$ cat src/rtl/sw_lane_port.sv
// sw_lane_port: ingress word FIFO that steers each word to one of two
// egress lanes. The lane is chosen by bit ROUTE_BIT of the word at the head
// of the FIFO. Words leave in FIFO order across both lanes.
//
// Optional feature macro: SW_LANE_PORT_STATS_EN
//   When it is defined, fwd_cnt_0/1 count the cycles with a valid on each lane.
//   When it is not defined, both outputs are tied to zero.
//
// state | meaning
// ------+---------------------------------------------------------------
// IDLE  | after reset; ingress pushes are accepted, nothing is forwarded
// FLUSH | one cycle; pointers, occupancy, valids, ovf and counters cleared
// RUN   | forwarding; pops whenever data is present and bp_q is low
module sw_lane_port #(
  parameter int DEPTH     = 16,
  parameter int FULL_TH   = 12,
  parameter int ROUTE_BIT = 2
) (
  input  logic        ap_clk,
  input  logic        ap_rst,
  input  logic        ap_start,
  input  logic        sw_ivld,
  input  logic [31:0] sw_idata,
  output logic        sw_ofw,
  output logic        sw_ovld_0,
  output logic        sw_ovld_1,
  output logic [31:0] sw_odata_0,
  output logic [31:0] sw_odata_1,
  input  logic        sw_bp,
  output logic        busy,
  output logic        ovf,
  output logic [31:0] fwd_cnt_0,
  output logic [31:0] fwd_cnt_1
);

  localparam int AW = $clog2(DEPTH);
  localparam int OW = $clog2(DEPTH) + 1;

  typedef enum logic [1:0] {
    ST_IDLE  = 2'd0,
    ST_FLUSH = 2'd1,
    ST_RUN   = 2'd2
  } state_t;

  state_t          state;
  state_t          state_nxt;
  logic            flush;
  logic            run;

  logic [31:0]     mem [DEPTH];
  logic [AW-1:0]   wr_ptr;
  logic [AW-1:0]   rd_ptr;
  logic [OW-1:0]   occ;
  logic            bp_q;

  logic            full;
  logic            empty;
  logic            push;
  logic            pop;
  logic            drop_ovf;
  logic [31:0]     head;
  logic            head_lane;

  // State register
  always_ff @(posedge ap_clk) begin
    if (ap_rst) state <= ST_IDLE;
    else        state <= state_nxt;
  end

  // Next-state logic and state decodes
  always_comb begin
    state_nxt = state;
    flush     = 1'b0;
    run       = 1'b0;
    case (state)
      ST_IDLE: begin
        if (ap_start) state_nxt = ST_FLUSH;
      end
      ST_FLUSH: begin
        flush     = 1'b1;
        state_nxt = ST_RUN;
      end
      ST_RUN: begin
        run = 1'b1;
        if (ap_start) state_nxt = ST_FLUSH;
      end
      default: state_nxt = ST_IDLE;
    endcase
  end

  // The full check uses the occupancy at the start of the cycle. A pop in the
  // same cycle does not make room for a word that arrives while the FIFO is full.
  assign full      = (occ == OW'(DEPTH));
  assign empty     = (occ == '0);
  assign push      = sw_ivld & ~full & ~flush;
  assign drop_ovf  = sw_ivld &  full & ~flush;
  assign pop       = run & ~empty & ~bp_q;
  assign head      = mem[rd_ptr];
  assign head_lane = head[ROUTE_BIT];

  // FIFO storage. Contents are not reset; occupancy alone defines which entries are live.
  always_ff @(posedge ap_clk) begin
    if (push) mem[wr_ptr] <= sw_idata;
  end

  // Pointers and occupancy. Pointers wrap naturally because DEPTH is a power of two.
  always_ff @(posedge ap_clk) begin
    if (ap_rst || flush) begin
      wr_ptr <= '0;
      rd_ptr <= '0;
      occ    <= '0;
    end else begin
      if (push) wr_ptr <= wr_ptr + AW'(1);
      if (pop)  rd_ptr <= rd_ptr + AW'(1);
      case ({push, pop})
        2'b10:   occ <= occ + OW'(1);
        2'b01:   occ <= occ - OW'(1);
        default: occ <= occ;
      endcase
    end
  end

  // Backpressure is registered once. This leaves room for one or two words in flight.
  always_ff @(posedge ap_clk) begin
    if (ap_rst) bp_q <= 1'b0;
    else        bp_q <= sw_bp;
  end

  // Almost-full flag, registered from the current occupancy
  always_ff @(posedge ap_clk) begin
    if (ap_rst) sw_ofw <= 1'b0;
    else        sw_ofw <= (occ >= OW'(FULL_TH));
  end

  // Egress registers. The data on each lane holds while its valid is low.
  always_ff @(posedge ap_clk) begin
    if (ap_rst) begin
      sw_ovld_0  <= 1'b0;
      sw_ovld_1  <= 1'b0;
      sw_odata_0 <= '0;
      sw_odata_1 <= '0;
    end else if (flush) begin
      sw_ovld_0  <= 1'b0;
      sw_ovld_1  <= 1'b0;
    end else begin
      sw_ovld_0 <= pop & ~head_lane;
      sw_ovld_1 <= pop &  head_lane;
      if (pop && !head_lane) sw_odata_0 <= head;
      if (pop &&  head_lane) sw_odata_1 <= head;
    end
  end

  // Sticky overflow flag, cleared only by reset or FLUSH
  always_ff @(posedge ap_clk) begin
    if (ap_rst || flush) ovf <= 1'b0;
    else if (drop_ovf)   ovf <= 1'b1;
  end

  assign busy = run & (~empty | sw_ovld_0 | sw_ovld_1);

`ifdef SW_LANE_PORT_STATS_EN
  logic [31:0] cnt_0;
  logic [31:0] cnt_1;

  // Per-lane forwarded-word counters. They wrap at 2^32.
  always_ff @(posedge ap_clk) begin
    if (ap_rst || flush) begin
      cnt_0 <= '0;
      cnt_1 <= '0;
    end else begin
      if (sw_ovld_0) cnt_0 <= cnt_0 + 32'd1;
      if (sw_ovld_1) cnt_1 <= cnt_1 + 32'd1;
    end
  end

  assign fwd_cnt_0 = cnt_0;
  assign fwd_cnt_1 = cnt_1;
`else
  assign fwd_cnt_0 = '0;
  assign fwd_cnt_1 = '0;
`endif

endmodule

$ cat config.mk
export PLATFORM = ihp-sg13g2
export DESIGN_NAME = sw_lane_port
export DESIGN_NICKNAME = d
export VERILOG_FILES = /design/src/rtl/sw_lane_port.sv
export SDC_FILE = /design/constraint.sdc
export NUM_CORES = 1
export LEC_CHECK = 0
export ABC_CLOCK_PERIOD_IN_PS = 3200
export BUFFER_PORTS_ARGS = -buffer_cell sg13g2_buf_2
export CELL_PAD_IN_SITES_DETAIL_PLACEMENT = 0
export CELL_PAD_IN_SITES_GLOBAL_PLACEMENT = 2
export CORE_MARGIN = 25
export CORE_UTILIZATION = 50
export CTS_CLUSTER_SIZE = 4
export DETAILED_ROUTE_END_ITERATION = 10
export PLACE_DENSITY_LB_ADDON = 0.1
export SKIP_CTS_REPAIR_TIMING = 1
export SYNTH_ARGS = -nofsm -noshare
export SYNTH_HDL_FRONTEND = slang
export SYNTH_SLANG_ARGS = --single-unit
$ cat constraint.sdc
create_clock -name ap_clk -period 3.2 [get_ports ap_clk]
set_input_delay 0.32 -clock ap_clk [delete_from_list [all_inputs] [get_ports ap_clk]]
set_output_delay 0.32 -clock ap_clk [all_outputs]
set_load 0.01 [all_outputs]
==> results.sh, run 1 <==
export IMPL_yosysMostFrequentCell="dfrbpq_1"
export IMPL_core_area_um2=101000
export IMPL_drive_gt1_frac=0.125
export IMPL_relSlewSlack=0.676
export IMPL_synth_largest_area_cell="dfrbpq_1"
export IMPL_ff_latch_area_um2=29400
export IMPL_finish_utilization=0.639
export IMPL_fill_cells=4542
export IMPL_grt_ovfl_total=0
export IMPL_drt_pass1_iter_count=4
export IMPL_nWellTaps=0
export IMPL_start_kind="flop"
export IMPL_finalNonFillerCells=2863
export IMPL_critical_path_class="reg2reg"
export IMPL_outcome="complete, but fails checks"
export IMPL_htree_levels=5
export IMPL_ir_drop_mv=7.47
export IMPL_fp_dieArea_um2=137000
export IMPL_hold_depth=2
export IMPL_grt_pass1_wl_um=147000
export IMPL_p_per_area_nw_per_um2=382
export IMPL_synthCells=1911
export IMPL_fin_nets=2892
export IMPL_clock_root_buffer="buf_16"
export IMPL_hpwlAfterDp_um=71300
export IMPL_cts_buffers=199
export IMPL_arrival_ns=2.70
export IMPL_setup_viol=0
export IMPL_power_mw=24.7
export IMPL_drt_initial_drc_count=674
export IMPL_yosys_cell_types_count=36
export IMPL_hold_ws_ns=0.125
export IMPL_slew_violations=0
export IMPL_grt_max_degree=17
export IMPL_p_leak_nw=2840
export IMPL_drv_fanout=1
export IMPL_critPathCaptureType="flop"
export IMPL_grt_setup_unrepaired="no"
export IMPL_fp_dieH_um=370
export IMPL_fmax_ghz=0.415
export IMPL_finalHoldViolCount=0
export IMPL_pre_cts_ws_ns=0.738
export IMPL_cp_cell_sequence="nor4_2, a221oi_1, inv_4, nor3_2, nand3_1, buf_1, mux2_1"
export IMPL_cpMaxStageDelayCell="nand3_1"
export IMPL_synth_main_ff_cell="dfrbpq_1"
export IMPL_finalCriticalPeriod_ns=2.41
export IMPL_antenna_cells=0
export IMPL_drv_cap=0
export IMPL_syn_avg_cell_area_um2=26.8
export IMPL_synth_common_cells="dfrbpq_1, mux2_1, buf_1"
export IMPL_synth_area_um2=51100
export IMPL_violations="max-fanout violations"
export IMPL_vias_per_cell=5.70
export IMPL_die_w_um=370
export IMPL_antenna_found_initial=0
export IMPL_gp_congestion=0.535
export IMPL_worstRegToRegCells=7
export IMPL_grt_pass1_vias=18228
export IMPL_worst_slew_pin_slew_ns=0.814
export IMPL_fin_area_um2=64800
export IMPL_cts_path_max_buffers=4
export IMPL_synth_seq_cells=600
export IMPL_route_vias_total=16314
export IMPL_yosysTopAreaCellShare=0.575
export IMPL_critPathMaxFanout=8
export IMPL_rows=84
export IMPL_insertion_delay_ns=0.42
export IMPL_clk_pin_slew_ns=0.02
export IMPL_yosysWarnings=1
export IMPL_routed_wl_um=98700
export IMPL_clock_sinks=600
export IMPL_synthTopCellsByArea="dfrbpq_1, mux2_1, mux4_1, buf_8, buf_1"
export IMPL_clock_skew_ns=0.0255
export IMPL_slowest_delay_ns=0.69
export IMPL_min_path_type="in2reg"
export IMPL_timing_setup_tns_ns=0
export IMPL_multi_input_area_um2=17800
export IMPL_timing_final_crit_share=0.754
export IMPL_wire_per_inst_um=34.5
export IMPL_track_usage=0.0942
export IMPL_cp_required_ns=3.49
export IMPL_io_buffers=105
export IMPL_ios=170
export IMPL_cts_tree="built"
export IMPL_place_area_um2=55200
export IMPL_dp_cells=2647
export IMPL_drc=0
export IMPL_drtAntennaViolNets=0
export IMPL_synth_seq_area_share=0.575
export IMPL_area_delta_synth_final_pct=26.6
export IMPL_start_util=0.505
export IMPL_worst_slack_ns=0.789
-- final timing paths --
path | end | slack (ns) | from
max | mem[14][14] | 0.79 | occ[0]
min | mem[0][19] | 0.12 | sw_idata[19]
max reg2reg | mem[14][14] | 0.79 | occ[0]
min reg2reg | sw_odata_0[2] | 0.27 | sw_odata_0[2]
-- state kept, by name, indices dropped and copies added, names as in the netlist, named ones only --
name	flops
mem	512
sw_odata_0	32
sw_odata_1	32
occ	5
rd_ptr	4
wr_ptr	4
state	2
bp_q	1
ovf	1
sw_ofw	1
sw_ovld_0	1
sw_ovld_1	1
-- routing by layer --
layer | part of all wire | wire, µm | vias to the layer above | global-route usage
Metal3 | 0.45 | 44100 | 112 | 0.153
Metal4 | 0.010 | 1010 | 2 | 0.000430
Metal5 | 0.000030 | 3 | - | 0
Metal2 | 0.54 | 53600 | 7594 | 0.231
Metal1 | - | - | 8606 | -
-- report_power, final --
part           total [mW]  internal, mW  switching [mW]
registers            11.0          10.8           0.181
logic               0.984         0.540           0.443
clock network        12.7          9.46            3.26
total                24.7          20.8            3.88
-- final cells by class --
| type | count | area share |
|---|---|---|
| multi-input combinational | 971 | 0.274 |
| timing repair buffer | 351 | 0.0451 |
| clock buffer | 209 | 0.146 |
| inverter | 68 | 0.00580 |
| sequential | 600 | 0.454 |
| tie | 664 | 0.0744 |
-- kinds of logic after synthesis --
kind of cell	Yosys count	synth area share
AOI/OAI and AO/OA	83	0.0171
xor gates and xnor gates	12	0.00341
buffers and inverters	338	0.0774
DFF	600	0.575
muxes	699	0.298
other	2	0.000284
and+or+nand+nor	177	0.0291
-- critical path: cells and delay by family (launching register included) --
kind            cells  cell delay (ns)
simple gates        3             0.92
buf+inv             2             0.51
compound gates      1             0.41
flops               1             0.24
mux                 1             0.21
-- cell usage in the layout (no fill, tap or decap), types with 12 or more instances in the layout --
cell type	Yosys	routed
mux4_1	128	128
nor2b_1	12	12
inv_1	67	67
a21oi_1	15	15
buf_1	153	205
a22oi_1	56	56
buf_16	12	209
nor2_1	75	75
mux2_1	571	571
and2_1	29	29
dfrbpq_1	600	600
buf_2	24	130
tielo	1	64
tiehi	1	600
nand2_1	27	27
Power figures use the tool's default switching activity.
==> run 2: changes to the inputs <==
- ABC_AREA: not set -> 1
- ABC_CLOCK_PERIOD_IN_PS: 3200 -> 2100
- CORE_UTILIZATION: 50 -> 37
- clock period: 3.2 -> 2.1 ns (I/O delays scaled with it)
==> run 2 against run 1 <==
The run still ends with max-fanout violations unresolved; cell area is 5.0% higher; register-to-register slack worse by 0.56 ns; first-iteration DRC count up 28%; die area grew 35%; via count rose by 47%; fmax grew 29%; flip-flop and latch count is the same; cell count is 53% higher; worst hold slack worse by 0.064 ns; core utilization down 16 points; sequential share of layout area shrank 2.1 points; combinational power up 78%.
==> results.sh, run 2 <==
export IMPL_antenna_cells=0
export IMPL_fp_dieArea_um2=185000
export IMPL_violations="max-fanout violations"
export IMPL_io_buffers=105
export IMPL_synth_common_cells="dfrbpq_1, o21ai_1, a21oi_1"
export IMPL_die_w_um=430
export IMPL_gp_congestion=0.521
export IMPL_timing_final_crit_share=0.893
export IMPL_grt_setup_unrepaired="no"
export IMPL_outcome="complete, but fails checks"
export IMPL_cts_tree="built"
export IMPL_worst_slew_pin_slew_ns=0.438
export IMPL_cts_buffers=199
export IMPL_critPathCaptureType="flop"
export IMPL_routed_wl_um=125000
export IMPL_drive_gt1_frac=0.108
export IMPL_yosysTopAreaCellShare=0.550
export IMPL_largest_reg_flops=512
export IMPL_slew_violations=0
export IMPL_area_delta_synth_final_pct=27.2
export IMPL_power_frac_seq=0.436
export IMPL_synth_area_um2=53400
export IMPL_drv_cap=0
export IMPL_ir_drop_mv=11.1
export IMPL_synthTopCellsByArea="dfrbpq_1, o21ai_1, a21oi_1, nand2_1, buf_8"
export IMPL_grt_max_degree=17
export IMPL_synthCells=3283
export IMPL_ios=170
export IMPL_p_per_area_nw_per_um2=555
export IMPL_synth_main_ff_cell="dfrbpq_1"
export IMPL_combPwrFrac=0.046
export IMPL_power_switching_mw=6.47
export IMPL_arrival_ns=2.15
export IMPL_track_usage=0.0876
export IMPL_timing_setup_tns_ns=0
export IMPL_clock_skew_ns=0.0121
export IMPL_htree_levels=5
export IMPL_drv_fanout=1
export IMPL_hpwlAfterDp_um=95900
export IMPL_synth_largest_area_cell="dfrbpq_1"
export IMPL_vias_per_cell=5.47
export IMPL_cp_required_ns=2.37
export IMPL_rows=100
export IMPL_final_cell_mix="dfrbpq_1, tiehi, o21ai_1"
export IMPL_clock_sinks=600
export IMPL_drt_initial_drc_count=862
export IMPL_yosysMostFrequentCell="dfrbpq_1"
export IMPL_syn_avg_cell_area_um2=16.3
export IMPL_wire_per_inst_um=28.7
export IMPL_relSlewSlack=0.825
export IMPL_switching_share=0.171
export IMPL_fp_dieH_um=430
export IMPL_grt_pass1_wl_um=186000
export IMPL_yosys_cell_types_count=36
export IMPL_p_leak_nw=5160
export IMPL_worst_slack_ns=0.225
export IMPL_min_path_type="in2reg"
export IMPL_route_vias_total=23905
export IMPL_power_mw=37.7
export IMPL_critPathMaxFanout=8
export IMPL_regMostFlops="mem"
export IMPL_synth_seq_cells=600
export IMPL_core_area_um2=143000
export IMPL_nWellTaps=0
export IMPL_clock_root_buffer="buf_16"
export IMPL_pre_cts_ws_ns=0.208
export IMPL_drc=0
export IMPL_critical_path_class="reg2reg"
export IMPL_grt_pass1_vias=24719
export IMPL_p_int_mw=31.2
export IMPL_yosysWarnings=1
export IMPL_clkPwrFrac=0.517
export IMPL_antenna_found_initial=0
export IMPL_finalHoldViolCount=0
export IMPL_fin_nets=4399
export IMPL_setup_viol=0
export IMPL_drtAntennaViolNets=0
export IMPL_start_util=0.373
export IMPL_grt_ovfl_total=0
export IMPL_finalCriticalPeriod_ns=1.88
export IMPL_start_kind="flop"
export IMPL_drt_pass1_iter_count=5
export IMPL_insertion_delay_ns=0.41
export IMPL_fmax_ghz=0.533
export IMPL_reg_top3="mem: 512 flops, sw_odata_0: 32 flops, sw_odata_1: 32 flops"
export IMPL_cts_path_max_buffers=4
export IMPL_clk_pin_slew_ns=0.02
export IMPL_synth_seq_area_share=0.550
-- run 2: changes by cell type in the layout (fill, tap and decap cells not counted), sizes merged, moves of 18 or more --
cell         previous run  this run
o21ai                   8       576
dlygate4sd3             7        25
inv                    68       302
a21oi                  15       510
mux2                  571         0
nor2                   78       254
buf                   553       746
mux4                  128         0
nand2                  28       476
nand3                   6        96
-- run 2: metal layers --
layer   vias to the layer above  track usage  routed length (µm)  share of wire
Metal1                    12801            -                   -              -
Metal2                    10900        0.191               61500           0.49
Metal3                      202        0.161               62900           0.50
Metal4                        2     0.000113                1070         0.0085
Metal5                        -            0                  35        0.00028
-- run 2: kinds of logic (layout without fill, tap and decap cells) --
group	Yosys count	count (layout)	share of synthesized area
xor gates and xnor gates	4	4	0.00109
other	2	664	0.000272
and+or+nand+nor	876	876	0.128
DFF	600	600	0.550
AOI/OAI and AO/OA	1153	1153	0.200
buffers and inverters	648	1073	0.121
-- run 2: cell type report --
class | instances | area (µm²)
sequential | 600 | 29400
inverter | 302 | 1690
timing repair buffer | 562 | 5030
tie | 664 | 4820
multi-input combinational | 2033 | 17600
clock buffer | 209 | 9480
fill | 8425 | 75400
-- run 2: power by group through the flow --
stage	Combinational, mW	Clock [mW]	Sequential, mW
global route	2.04	20.2	16.5
global placement	1.70	0	16.5
detailed placement	1.73	0	16.6
finish	1.75	19.5	16.5
floorplan	1.25	0	16.5
CTS	1.75	19.6	16.5
-- run 2: worst paths after layout --
| path | from | end | slack [ns] | cells past startpoint |
|---|---|---|---|---|
| min reg2reg | sw_odata_0[2] | sw_odata_0[2] | 0.28 | 1 |
| min | sw_idata[9] | mem[4][9] | 0.06 | 3 |
| max | flop | sw_odata_0[9] | 0.22 | 12 |
| max reg2reg | flop | sw_odata_0[9] | 0.22 | 12 |
-- run 2: worst max-delay path: stages (launching register included) --
cell      delay, ns
dfrbpq_1       0.21
buf_1          0.18
buf_8          0.13
buf_2          0.11
buf_1          0.18
buf_1          0.19
buf_1          0.20
nand2_1        0.08
o21ai_1        0.05
a21oi_1        0.08
a21oi_1        0.09
a22oi_1        0.12
a21oi_1        0.11
-- run 2: stage by stage --
step / instances / area, µm² / hold WS [ns] / utilization
2_1_floorplan: 3945 / 58200 / 0.267 / -
3_3_place_gp: 4136 / 58100 / 0.274 / 0.405
3_5_place_dp: 4136 / 58100 / 0.276 / 0.405
4_1_cts: 4345 / 67600 / -0.109 / 0.471
5_1_grt: 4370 / 68000 / 0.000121 / 0.474
6_report: 4370 / 68000 / 0.0603 / 0.474
